===== config.mk =====
export PLATFORM = ihp-sg13g2
export DESIGN_NAME = sensor_debounce
export DESIGN_NICKNAME = d
export VERILOG_FILES = /design/src/rtl/bridge_pkg.sv /design/src/rtl/sensor_debounce_ch.sv /design/src/rtl/sensor_debounce.sv
export SDC_FILE = /design/constraint.sdc
export NUM_CORES = 1
export LEC_CHECK = 0
export BUFFER_PORTS_ARGS = -buffer_cell sg13g2_buf_2
export CORE_ASPECT_RATIO = 0.75
export CORE_MARGIN = 22
export CORE_UTILIZATION = 60
export DETAILED_ROUTE_END_ITERATION = 8
export PLACE_DENSITY_LB_ADDON = 0.3
export SYNTH_ARGS = -nofsm -noshare
export SYNTH_HDL_FRONTEND = slang
export SYNTH_HIERARCHICAL = 1
export SYNTH_SLANG_ARGS = --single-unit

===== constraint.sdc =====
create_clock -name Clock -period 2.2 [get_ports Clock]
set_clock_uncertainty 0.2 [all_clocks]
set_input_delay 0.66 -clock Clock [delete_from_list [all_inputs] [get_ports Clock]]
set_output_delay 0.66 -clock Clock [all_outputs]
set_load 0.1 [all_outputs]

===== src/rtl/bridge_pkg.sv =====
// Shared constants for the drawbridge sensor path: channel count, bit indices
// and default debounce tuning used by the conditioning stage and its integrator.
package bridge_pkg;
  localparam int NUM_SENSORS = 6;

  localparam int S1_IDX = 0;
  localparam int S2_IDX = 1;
  localparam int S3_IDX = 2;
  localparam int S4_IDX = 3;
  localparam int S5_IDX = 4;
  localparam int S6_IDX = 5;

  localparam int DEF_DEB_CYCLES  = 4;
  localparam int DEF_CNT_W       = 4;
  localparam int DEF_CHATTER_MAX = 3;

  // Startup counter width large enough to reach deb+2 without wrapping.
  function automatic int startup_w(input int deb);
    return $clog2(deb + 3);
  endfunction
endpackage


===== src/rtl/sensor_debounce_ch.sv =====
// One sensor channel: two-flop synchroniser, stability counter, rejected-bounce
// counter with sticky chatter flag, and a one-cycle change pulse.
module sensor_debounce_ch
  import bridge_pkg::*;
#(
  parameter int DEB_CYCLES  = DEF_DEB_CYCLES,
  parameter int CNT_W       = DEF_CNT_W,
  parameter int CHATTER_MAX = DEF_CHATTER_MAX
) (
  input  logic clk,
  input  logic rst_n,
  input  logic raw,
  output logic stable,
  output logic chg,
  output logic chatter
);
  localparam int BW = $clog2(CHATTER_MAX + 1);
  localparam logic [CNT_W-1:0] CNT_LAST = CNT_W'(DEB_CYCLES - 1);
  localparam logic [BW-1:0]    BNC_MAX  = BW'(CHATTER_MAX);

  logic             sync1, sync2;
  logic [CNT_W-1:0] cnt;
  logic [BW-1:0]    bnc;

  always_ff @(posedge clk or negedge rst_n) begin
    if (!rst_n) begin
      sync1   <= 1'b0;
      sync2   <= 1'b0;
      cnt     <= '0;
      bnc     <= '0;
      stable  <= 1'b0;
      chg     <= 1'b0;
      chatter <= 1'b0;
    end else begin
      sync1 <= raw;
      sync2 <= sync1;
      chg   <= 1'b0;
      if (sync2 != stable) begin
        if (cnt == CNT_LAST) begin
          stable <= sync2;
          cnt    <= '0;
          chg    <= 1'b1;
          bnc    <= '0;
        end else begin
          cnt <= cnt + CNT_W'(1);
        end
      end else if (cnt != '0) begin
        // Input fell back before the run completed: count it as a bounce.
        cnt <= '0;
        if (bnc != BNC_MAX) bnc <= bnc + BW'(1);
        if (bnc >= BNC_MAX - BW'(1)) chatter <= 1'b1;
      end
    end
  end
endmodule


===== src/rtl/sensor_debounce.sv =====
// Six-channel sensor conditioning for state_flat: per-channel debounce plus a
// post-reset settling counter that raises VALID once outputs can be trusted.
module sensor_debounce
  import bridge_pkg::*;
#(
  parameter int DEB_CYCLES  = DEF_DEB_CYCLES,
  parameter int CNT_W       = DEF_CNT_W,
  parameter int CHATTER_MAX = DEF_CHATTER_MAX
) (
  input  logic                   Clock,
  input  logic                   Reset,
  input  logic [NUM_SENSORS-1:0] RAW,
  output logic                   S1,
  output logic                   S2,
  output logic                   S3,
  output logic                   S4,
  output logic                   S5,
  output logic                   S6,
  output logic [NUM_SENSORS-1:0] CHG,
  output logic                   VALID,
  output logic [NUM_SENSORS-1:0] CHATTER
);
  localparam int SW = startup_w(DEB_CYCLES);
  localparam logic [SW-1:0] ST_LAST = SW'(DEB_CYCLES + 1);

  logic [NUM_SENSORS-1:0] s;
  logic [SW-1:0]          st_cnt;

  for (genvar i = 0; i < NUM_SENSORS; i++) begin : g_ch
    sensor_debounce_ch #(
      .DEB_CYCLES (DEB_CYCLES),
      .CNT_W      (CNT_W),
      .CHATTER_MAX(CHATTER_MAX)
    ) u_ch (
      .clk    (Clock),
      .rst_n  (Reset),
      .raw    (RAW[i]),
      .stable (s[i]),
      .chg    (CHG[i]),
      .chatter(CHATTER[i])
    );
  end

  assign S1 = s[S1_IDX];
  assign S2 = s[S2_IDX];
  assign S3 = s[S3_IDX];
  assign S4 = s[S4_IDX];
  assign S5 = s[S5_IDX];
  assign S6 = s[S6_IDX];

  // Counter freezes once VALID is set, so it never wraps.
  always_ff @(posedge Clock or negedge Reset) begin
    if (!Reset) begin
      st_cnt <= '0;
      VALID  <= 1'b0;
    end else if (!VALID) begin
      st_cnt <= st_cnt + SW'(1);
      if (st_cnt == ST_LAST) VALID <= 1'b1;
    end
  end
endmodule


# Yosys cells after proc, flatten, opt, wreduce, memory -nomap -nowiden
# Cells that the tools add are included.
dict set report word_totals {
  reg_bits 70
  inputBits 8
  elab_cells 186
}
dict set report classes {
  addsub 13
  order_cmp 6
  eq_ne 25
  mux 56
  n_bitwise 6
  n_reduce_logical 36
}
# operator n
set ops {}
lappend ops {{2-to-1 mux 4 bit} 18}
lappend ops {{2-to-1 mux 2 bit} 24}
lappend ops {{AND reduction 3 bit} 12}
lappend ops {{adder 4 x 1 -> 4 bit (second input constant)} 6}
lappend ops {{equality test 4 x 2 -> 1 bit (second input constant)} 6}
lappend ops {{!= test 2 bit (second input constant)} 12}
lappend ops {{nonzero test 2 bit} 12}
lappend ops {{nonzero test 4 bit} 6}
lappend ops {{2-to-1 mux 1 bit} 14}
lappend ops {{adder 2 x 1 -> 2 bit (second input constant)} 6}
lappend ops {{>= comparator 2 bit (second input constant)} 6}
lappend ops {{AND reduction 2 bit} 6}
lappend ops {{!= test 1 bit} 6}
lappend ops {{inverter 1 bit} 6}
lappend ops {{adder 3 x 1 -> 3 bit (second input constant)} 1}
lappend ops {{equality test 3 bit (second input constant)} 1}

# Depth between registers and ports, before layout
# Gate-level depths: netlist of the first run.
dict set report depth {
  depth_word 4
  mapped_depth 4
}

# By module
# The synthesis of the first run kept the hierarchy.
# module n_inst cells_per_inst area_each_um2 seq_area_each_um2
set by_module_without_submodules {}
lappend by_module_without_submodules {sensor_debounce_ch 6 41 834.6 538.9}
lappend by_module_without_submodules {sensor_debounce 1 11 283.0 196.0}

# Worst setup path after synthesis of the first run
# OpenSTA, ideal clock, no wires.
dict set report synth_timing {
  path_type {register to register}
  from {reg g_ch[0].u_ch.stable}
  to {reg g_ch[0].u_ch.bnc[0]}
  setup_time_ps 138
  arrival_ps 1028
  required_ps 1862
  setup_slack_ps 834
  stages_incl_launch_ff 4
  period_less_slack_ps 1366
  path_cell_list {dfrbpq_1 xnor2_1 nand2_1 a221oi_1}
}
dict set report synth_between {
  elab_chain_cells 3
}
# item line_no
set synth_lines {}
lappend synth_lines {{from (decl)} sensor_debounce_ch.sv:13} ;# output logic stable,
lappend synth_lines {{from (signal assigned)} sensor_debounce_ch.sv:40} ;# stable <= sync2;
lappend synth_lines {{!= test 1 bit *} sensor_debounce_ch.sv:38} ;# if (sync2 != stable) begin
lappend synth_lines {{!= test 2 bit (no line) or nonzero test 2 bit (tied branches)} n/a}
lappend synth_lines {{AND reduction 3 bit (no line)} n/a}
lappend synth_lines {{to (signal assigned)} sensor_debounce_ch.sv:50} ;# if (bnc != BNC_MAX) bnc <= bnc + BW'(1);
lappend synth_lines {{to (decl)} sensor_debounce_ch.sv:23} ;# logic [BW-1:0] bnc;
# Mark *: on every way between the ends. The rest lies on a longest branch, timed or not.
# A chain may end at the register's enable or synchronous reset.

# Final worst setup path of the first run
dict set report layout_timing {
  from {reg g_ch[0].u_ch.stable}
  to {out S1}
}
# item line_no
set layout_rtl {}
lappend layout_rtl {{to (decl)} sensor_debounce.sv:13} ;# output logic S1,
# No word-level cell between the ends.

==> flow_summary_export.csv, run 1 <==
group,metric,value,unit
run_status,status,"finished, violations left",
run_status,violations,"hold timing, fanout limit",
global_route,grt_pass1_wl,12000,um
die,die_h,125,um
die,std_cell_rows,21,
timing,max_slew_margin,86.9,%
placed_design,gp_congestion,0.497,
layout,diodes,0,
drt,wirelength,7210,um
worst_setup_path,cp_top_family,"buffers and inverters",
job,maxCapViolations,0,
placed_design,dpl_cell_area,5660,um^2
min_path,hold_path_depth,0,
die,fp.dieArea,19100,um^2
power_and_ir_drop,p_per_area,704,nW/um^2
worst_setup_path,cpPeakStageDelay,240,ps
placed_design,hpwl,5280,um
die,die_width,152,um
yosys,ys_warn_count,9,
timing,final.setup.tns,0,ps
timing,drv_fanout,1,
min_path,hold_path_class,"register to register",
worst_setup_path,startpoint,"g_ch[0].u_ch/stable",
clock_network,clk_pin_slew,30,ps
worst_setup_path,r2r_end,"g_ch[2].u_ch/bnc[0]",
timing,tightestPinTransition,330,ps
timing,fmax,0.606,GHz
worst_setup_path,cp.depth,1,
drt,via_per_inst,6.12,
global_route,overflow,0,
worst_setup_path,critPathArrivalTime,790,ps
clock_network,cts_max_path_buffers,2,
layout,area_growth,16.9,%
clock_network,htreeDepth,4,
min_path,hold_path.startpoint,"g_ch[5].u_ch/sync1",
timing,hold_viol,1,
yosys,synth_area,5290,um^2
global_route,grt_pass1_vias,2052,
yosys,syn_nets,265,
drt,drc,0,
min_path,min_to,"g_ch[5].u_ch/sync2",
yosys,synth_top_area_cell,"dfrbpq_1",
timing,grt_setup_unrepaired,"no",
timing,worst_slack,549,ps
timing,fin_crit_sh,75.1,%
clock_network,clock-sinks,70,
clock_network,cts_resized,0,
global_route,grt_start_max_net_pins,17,
power_and_ir_drop,power,4.36,mW
clock_network,holdBufCountCts,5,
timing,whs,-3.86,ps
yosys,netlist.area_leader.share,64.8,%
drt,route.metal4.wl,234,um
yosys,synth_seq_cells,70,
worst_setup_path,path_buf_inv,1,
layout,nets,333,
die,nWellTaps,0,
global_route,grt_use_total,5.52,%
drt,first_pass_iters,4,
die,start_util,61.7,%
layout,final_util,72.1,%
die,num_io_pins,27,
yosys,ys_types,16,
worst_setup_path,crit_path_end_kind,"output port",
power_and_ir_drop,ir_worst_vdd,0.00713,V
yosys,syn_inst,257,
layout,postLayoutCellArea,6190,um^2
yosys,avgSynthCellArea,20.6,um^2
worst_setup_path,r2r_start,"g_ch[2].u_ch/sync2",
placed_design,placedCellCount,301,
layout,final_cells,333,
worst_setup_path,path_cells,"buf_2",
clock_network,clkLatencyLatePin,330,ps
worst_setup_path,reg2reg_slack,1090,ps
worst_setup_path,crit_required,1340,ps
drt,topRoutingLayerUsed,"Metal4",
yosys,seq_area_frac_synth,64.8,%
power_and_ir_drop,power.leakage,192,nW
clock_network,cts-buffers-inserted,17,
global_route,antenna_found_initial,0,
drt,wl_per_cell,21.7,um
yosys,synth.top_cells.by_area,"dfrbpq_1 65%, nor2_1 4.9%, xnor2_1 4.1%",
die,core-area,8570,um^2
drt,metal3_length,3190,um
drt,antenna_left,0,
clock_network,postCtsSetupBuffers,0,
layout,layout-drive-gt1-share,14.7,%
worst_setup_path,reg2reg_depth,3,
drt,vias,2037,
worst_setup_path,cpMaxStageDelayCell,"buf_2",
timing,finalMaxSlewViolations,0,
drt,drt_iter0_drc,87,
placed_design,port_buffers,26,
clock_network,clock-root-buffer,"buf_4",
drt,metal2_length,3790,um
worst_setup_path,worstPathMaxFanout,4,
timing,setup_viol,0,
worst_setup_path,path_class,"register to output port",
clock_network,tritoncts,"built",
timing,period_minus_slack,1650,ps
worst_setup_path,setup.worst_path.start_class,"register",
placed_design,place_ws,653,ps
==> placed cells by master (no fill, tap or decap) <==
cell | Yosys | routed
mux2_2 | 6 | 6
buf_2 | 0 | 26
buf_1 | 0 | 18
nand3_1 | 24 | 24
xnor2_1 | 15 | 15
o21ai_1 | 6 | 6
a21o_1 | 6 | 6
nor3_1 | 12 | 12
nand2b_1 | 20 | 20
nand3b_1 | 2 | 2
dlygate4sd3_1 | 0 | 5
inv_1 | 12 | 22
buf_4 | 0 | 1
a221oi_1 | 6 | 6
buf_8 | 0 | 16
dfrbpq_1 | 70 | 70
nand4_1 | 6 | 6
a21oi_1 | 18 | 18
nand2_1 | 6 | 6
xor2_1 | 12 | 12
nor2_1 | 36 | 36
==> final cells by class <==
class	count	area (um^2)
flip-flops and latches	70	3430
clock inverters	10	54.4
clock buffers	17	392
repair buffers	49	448
multi-input cells	175	1800
inverters	12	65.3
fillers	360	2390
==> cells in the mapped netlist, drive strengths merged <==
cell    instances
xnor2          15
nand3          24
dfrbpq         70
nor3           12
a21o            6
nand4           6
a221oi          6
xor2           12
nand3b          2
mux2            6
a21oi          18
inv            12
o21ai           6
nand2b         20
nand2           6
nor2           36
==> routing by layer <==
layer / global-route usage [%] / vias to the layer above
Metal2: 14.2 / 895
Metal1: - / 1089
Metal3: 8.58 / 53
Metal5: 0 / -
Metal4: 0 / 0
==> sequential cells by signal, summed over array words and instances (netlist names) <==
register           count
g_ch.u_ch/cnt         24
g_ch.u_ch/bnc         12
g_ch.u_ch/chatter      6
g_ch.u_ch/chg          6
g_ch.u_ch/stable       6
g_ch.u_ch/sync1        6
g_ch.u_ch/sync2        6
st_cnt                 3
VALID                  1
==> cell families after synthesis <==
family | after synthesis | synth area share (%)
xor gates and xnor gates | 27 | 7.41
muxes | 6 | 2.26
and+or+nand+nor | 106 | 17.1
AOI/OAI and AO/OA | 36 | 7.20
DFF | 70 | 64.8
buffers and inverters | 12 | 1.23
==> power breakdown <==
part | internal [mW] | switching, mW | total (mW)
logic | 0.351 | 0.748 | 1.10
clock network | 0.560 | 0.336 | 0.896
registers | 2.15 | 0.214 | 2.36
==> worst max path at each step <==
stage                               end  slack, ps
floorplan           g_ch[0].u_ch/bnc[0]        830
global placement    g_ch[2].u_ch/cnt[2]        670
detailed placement   g_ch[0].u_ch/sync1        650
CTS                                  S2        530
global route                         S1        500
finish                               S1        550
No activity file was read; power rests on OpenSTA's default activity.
==> run 2, diff against run 1 <==
ABC_AREA = 1   (was default)
CORE_UTILIZATION = 52   (was 60)
clock period = 1.5 ns   (was 2.2 ns; I/O delays follow)
==> run 2 against run 1 <==
Against the previous run: the flow finishes with violations (fanout limit); power rose by 41%; via count decreased by 0.98%; combinational power is 41% higher; sequential cell count unchanged.
==> flow_summary_export.csv, run 2 <==
group,metric,value,unit
power_and_ir_drop,power.leakage,254,nW
power_and_ir_drop,p_per_area,982,nW/um^2
yosys,yosysMostFrequentCell,"dfrbpq_1",
layout,layout_common_cells,"70 x dfrbpq_1, 51 x nand2_1, 30 x inv_1, 30 x buf_2, 26 x nand3_1",
placed_design,hpwl,5330,um
yosys,synth_top_area_cell,"dfrbpq_1",
clock_network,cts_max_path_buffers,2,
run_status,status,"finished, violations left",
layout,diodes,0,
timing,finalMaxSlewViolations,0,
worst_setup_path,crit_path_end_kind,"output port",
die,fp.dieArea,21000,um^2
worst_setup_path,critPathArrivalTime,790,ps
power_and_ir_drop,power_frac_comb,25.2,%
worst_setup_path,crit_required,850,ps
worst_setup_path,critPathCapture,"VALID",
power_and_ir_drop,p_sw,1.78,mW
die,num_io_pins,27,
drt,antenna_left,0,
timing,fmax,0.695,GHz
yosys,synth_seq_cells,70,
placed_design,port_buffers,26,
die,die_width,160,um
min_path,hold_path_class,"register to register",
yosys,ys_warn_count,9,
worst_setup_path,path_buf_inv,1,
clock_network,htreeDepth,4,
global_route,grt_pass1_vias,2081,
yosys,seq_area_frac_synth,65.3,%
clock_network,clock-sinks,70,
layout,final_util,65.0,%
yosys,avgSynthCellArea,18.7,um^2
worst_setup_path,startpoint,"VALID",
worst_setup_path,r2r_start,"g_ch[3].u_ch/stable",
layout,area_growth,19.1,%
worst_setup_path,cpMaxStageDelayCell,"buf_2",
clock_network,postCtsSetupBuffers,0,
global_route,grt_pass1_wl,12000,um
run_status,violations,"fanout limit",
worst_setup_path,reg2reg_depth,5,
worst_setup_path,path_class,"register to output port",
drt,via_per_inst,5.65,
drt,wirelength,7220,um
min_path,hold_path_depth,1,
placed_design,place_ws,274,ps
timing,period_minus_slack,1440,ps
power_and_ir_drop,seq_power_share,53.3,%
clock_network,holdBufCountCts,12,
die,die_h,131,um
yosys,synth_area,5250,um^2
layout,top_register,"g_ch.u_ch/cnt",
worst_setup_path,cp.depth,1,
power_and_ir_drop,switching_share,29.1,%
job,maxCapViolations,0,
worst_setup_path,cp_top_family,"buffers and inverters",
clock_network,cts_resized,0,
yosys,synth.top_cells.by_area,"dfrbpq_1 65%, nand2_1 7.1%, nand3_1 4.5%",
die,nWellTaps,0,
die,std_cell_rows,22,
drt,drt_iter0_drc,95,
power_and_ir_drop,p_int,4.35,mW
yosys,ys_types,17,
timing,grt_setup_unrepaired,"no",
worst_setup_path,reg2reg_slack,390,ps
die,start_util,54.6,%
timing,final.setup.tns,0,ps
worst_setup_path,path_cells,"buf_2",
drt,first_pass_iters,4,
clock_network,tritoncts,"built",
yosys,syn_inst,280,
global_route,antenna_found_initial,0,
yosys,netlist.area_leader.share,65.3,%
global_route,grt_start_max_net_pins,17,
yosys,ys.flop_type,"dfrbpq_1",
placed_design,dpl_cell_area,5610,um^2
worst_setup_path,cpPeakStageDelay,240,ps
layout,top_regs,"g_ch.u_ch/cnt x24, g_ch.u_ch/bnc x12",
timing,worst_slack,61.0,ps
layout,largest_register_ffs,24,
timing,fin_crit_sh,95.9,%
global_route,overflow,0,
worst_setup_path,setup.worst_path.start_class,"register",
power_and_ir_drop,ir_worst_vdd,0.00982,V
drt,drc,0,
layout,final_common_cell,"dfrbpq_1",
layout,postLayoutCellArea,6250,um^2
timing,max_slew_margin,90.5,%
timing,drv_fanout,1,
drt,vias,2017,
yosys,syn_nets,288,
worst_setup_path,worstPathMaxFanout,4,
placed_design,gp_congestion,0.490,
die,core-area,9620,um^2
drt,wl_per_cell,20.2,um
clock_network,clkLatencyLatePin,330,ps
timing,tightestPinTransition,237,ps
timing,hold_viol,0,
layout,layout-drive-gt1-share,21.3,%
power_and_ir_drop,p_clk_share,21.5,%
worst_setup_path,r2r_end,"g_ch[3].u_ch/bnc[1]",
timing,setup_viol,0,
global_route,grt_use_total,5.13,%
layout,nets,357,
clock_network,clock-root-buffer,"buf_4",
yosys,synth.top_cells.by_count,"70 x dfrbpq_1, 51 x nand2_1, 26 x nand3_1",
clock_network,clk_pin_slew,30,ps
clock_network,cts-buffers-inserted,17,
-- run 2: metal layers --
layer | global-route usage (%) | up-vias | routed length (um)
Metal1 | - | 1107 | -
Metal2 | 12.9 | 890 | 3950
Metal3 | 8.17 | 20 | 3200
Metal4 | 0 | 0 | 68
Metal5 | 0 | - | 0
-- run 2: layout make-up --
cell class                 instances  area, um^2
clock inverter                    10        54.4
clock buffer                      17         392
multi-input combinational        183        1660
fill                             459        3370
timing repair buffer              50         557
sequential                        70        3430
inverter                          27         163
-- run 2: power by group through the flow --
stage,Combinational [mW],Clock [mW],Sequential [mW]
after floorplan,0.667,0,3.81
after CTS,1.56,1.35,3.27
after global placement,1.52,0,3.28
final,1.55,1.32,3.27
after global routing,1.68,1.41,3.31
after detailed placement,1.54,0,3.30
-- run 2: cell families after synthesis --
family | after synthesis | share of synthesized area, %
and+or+nand+nor | 150 | 23.8
DFF | 70 | 65.3
buffers and inverters | 27 | 3.11
AOI/OAI and AO/OA | 19 | 3.28
xor gates and xnor gates | 8 | 2.21
muxes | 6 | 2.28
-- run 2: per-stage QoR --
step / cells / total power [mW] / hold WS (ps)
after floorplan: 280 / 4.48 / -16.4
after global placement: 318 / 4.80 / -16.2
after detailed placement: 318 / 4.83 / -15.8
after CTS: 357 / 6.18 / 70.9
after global routing: 357 / 6.41 / 83.6
final: 357 / 6.14 / 67.8
-- run 2: worst min-delay path by stage --
stage | start | slack [ps] | end
2_1_floorplan | g_ch[0].u_ch/sync1 | -20 | g_ch[0].u_ch/sync2
3_3_place_gp | g_ch[0].u_ch/sync1 | -20 | g_ch[0].u_ch/sync2
3_5_place_dp | g_ch[0].u_ch/sync1 | -20 | g_ch[0].u_ch/sync2
4_1_cts | g_ch[0].u_ch/cnt[0] | 70 | g_ch[0].u_ch/cnt[0]
5_1_grt | g_ch[2].u_ch/cnt[0] | 80 | g_ch[2].u_ch/cnt[0]
6_report | g_ch[0].u_ch/cnt[0] | 70 | g_ch[0].u_ch/cnt[0]
==> run 3, diff against run 2 <==
CORE_ASPECT_RATIO = default   (was 0.75)
==> run 3 against run 2 <==
Against the previous run: the run still ends with fanout limit unresolved; count of clock-buffer cells in the layout did not move; die area shrank 0.44%; combinational power about the same; cell count down 0.28%; hold slack worse by 63 ps; critical path depth is the same; power barely moved; sequential cell count did not move; global-route usage is essentially flat; via count is 0.69% lower; sequential power about the same; critical endpoint unchanged.
==> flow_summary_export.csv, run 3 (synthesis results as in run 2) <==
group,metric,value,unit
placed_design,port_buffers,26,
die,fp.dieArea,20900,um^2
die,die_width,144,um
layout,diodes,0,
worst_setup_path,path_class,"register to output port",
timing,fin_crit_sh,97.1,%
worst_setup_path,cpPeakStageDelay,250,ps
drt,via_per_inst,5.63,
placed_design,hpwl,5150,um
clock_network,tritoncts,"built",
global_route,grt_pass1_wl,12100,um
drt,drc,0,
layout,layout-drive-gt1-share,21.3,%
timing,period_minus_slack,1460,ps
die,die_h,144,um
power_and_ir_drop,seq_power_share,53.3,%
power_and_ir_drop,p_sw,1.78,mW
clock_network,clk_pin_slew,30,ps
global_route,overflow,0,
layout,top_register,"g_ch.u_ch/cnt",
timing,fmax,0.687,GHz
clock_network,clkLatencyLatePin,330,ps
placed_design,gp_congestion,0.513,
power_and_ir_drop,power.leakage,267,nW
global_route,grt_use_total,5.10,%
layout,layout_common_cells,"70 x dfrbpq_1, 51 x nand2_1, 31 x buf_2",
die,start_util,53.2,%
clock_network,clock-root-buffer,"buf_4",
layout,top_regs,"g_ch.u_ch/cnt x24, g_ch.u_ch/bnc x12",
worst_setup_path,critPathArrivalTime,810,ps
global_route,antenna_found_initial,0,
timing,setup_viol,0,
worst_setup_path,cpMaxStageDelayCell,"buf_2",
timing,finalMaxSlewViolations,0,
timing,hold_viol,0,
power_and_ir_drop,p_int,4.35,mW
drt,antenna_left,0,
clock_network,cts-buffers-inserted,17,
power_and_ir_drop,p_clk_share,21.6,%
clock_network,cts_resized,0,
drt,wl_per_cell,20.0,um
power_and_ir_drop,p_per_area,984,nW/um^2
worst_setup_path,setup.worst_path.start_class,"register",
drt,vias,2003,
die,nWellTaps,0,
timing,tightestPinTransition,236,ps
worst_setup_path,cp_top_family,"buffers and inverters",
drt,drt_iter0_drc,96,
global_route,grt_pass1_vias,2088,
power_and_ir_drop,switching_share,29.0,%
layout,largest_register_ffs,24,
job,maxCapViolations,0,
timing,final.setup.tns,0,ps
layout,final_common_cell,"dfrbpq_1",
layout,nets,356,
run_status,status,"finished, violations left",
die,core-area,9860,um^2
worst_setup_path,crit_path_end_kind,"output port",
global_route,grt_start_max_net_pins,17,
clock_network,htreeDepth,4,
clock_network,cts_max_path_buffers,2,
worst_setup_path,crit_required,850,ps
timing,drv_fanout,1,
timing,grt_setup_unrepaired,"no",
die,num_io_pins,27,
layout,area_growth,18.7,%
worst_setup_path,path_cells,"buf_2",
layout,final_util,63.2,%
die,std_cell_rows,26,
power_and_ir_drop,power_frac_comb,25.1,%
min_path,hold_path_class,"register to register",
timing,max_slew_margin,90.6,%
drt,first_pass_iters,4,
run_status,violations,"fanout limit",
clock_network,clock-sinks,70,
drt,wirelength,7110,um
power_and_ir_drop,ir_worst_vdd,0.0105,V
worst_setup_path,path_buf_inv,1,
worst_setup_path,worstPathMaxFanout,4,
==> run 3: changes by cell type in the layout (fill, tap and decap cells not counted) <==
cell	change
dlygate4sd3_1	-1
buf_4	-1
buf_2	+1
==> run 3: metal layers <==
| metal | global-route usage (%) | wire [um] |
|---|---|---|
| Metal5 | 0 | 0 |
| Metal4 | 0 | 106 |
| Metal3 | 8.08 | 3090 |
| Metal2 | 12.9 | 3920 |
==> run 3: power by group through the flow <==
stage          sequential (mW)  combinational, mW  clock [mW]
2_1_floorplan             3.81              0.667           0
3_3_place_gp              3.28               1.50           0
3_5_place_dp              3.30               1.52           0
4_1_cts                   3.27               1.55        1.36
5_1_grt                   3.31               1.68        1.44
6_report                  3.27               1.54        1.32
==> run 3: final cells by class <==
| type | count | area (um^2) |
|---|---|---|
| fillers | 489 | 3630 |
| flip-flops and latches | 70 | 3430 |
| multi-input cells | 183 | 1660 |
| repair buffers | 49 | 535 |
| clock buffers | 17 | 392 |
| inverters | 27 | 163 |
| clock inverters | 10 | 54.4 |
==> run 3: path summary, 6_finish.rpt <==
path	startpoint	end	slack (ps)	cells after the start
worst max-delay path	VALID	VALID	40	1
worst min-delay path	g_ch[0].u_ch/sync1	g_ch[0].u_ch/sync2	5	0
max in group asynchronous	Reset	g_ch[3].u_ch/bnc[1]	540	3
worst min register to register	g_ch[0].u_ch/sync1	g_ch[0].u_ch/sync2	5	0
min in group asynchronous	Reset	g_ch[2].u_ch/cnt[1]	170	1
worst max register to register	g_ch[2].u_ch/stable	g_ch[2].u_ch/bnc[0]	400	5
==> run 3: timing repair <==
action                                  CTS  global route
hold endpoints to repair                 10             1
endpoints found under the setup margin    0             0
setup buffers                             0             0
hold buffers                             10             1
==> run 3: through the flow <==
step | cells | cell area (um^2) | setup WS (ps) | hold slack [ps] | power, mW
2_1_floorplan | 280 | 5250 | 144 | -16.4 | 4.48
3_3_place_gp | 318 | 5600 | 241 | -15.6 | 4.78
3_5_place_dp | 318 | 5600 | 197 | -15.8 | 4.82
4_1_cts | 355 | 6210 | 18.0 | 7.01 | 6.18
5_1_grt | 356 | 6230 | 0.817 | 20.6 | 6.43
6_report | 356 | 6230 | 43.6 | 5.06 | 6.13
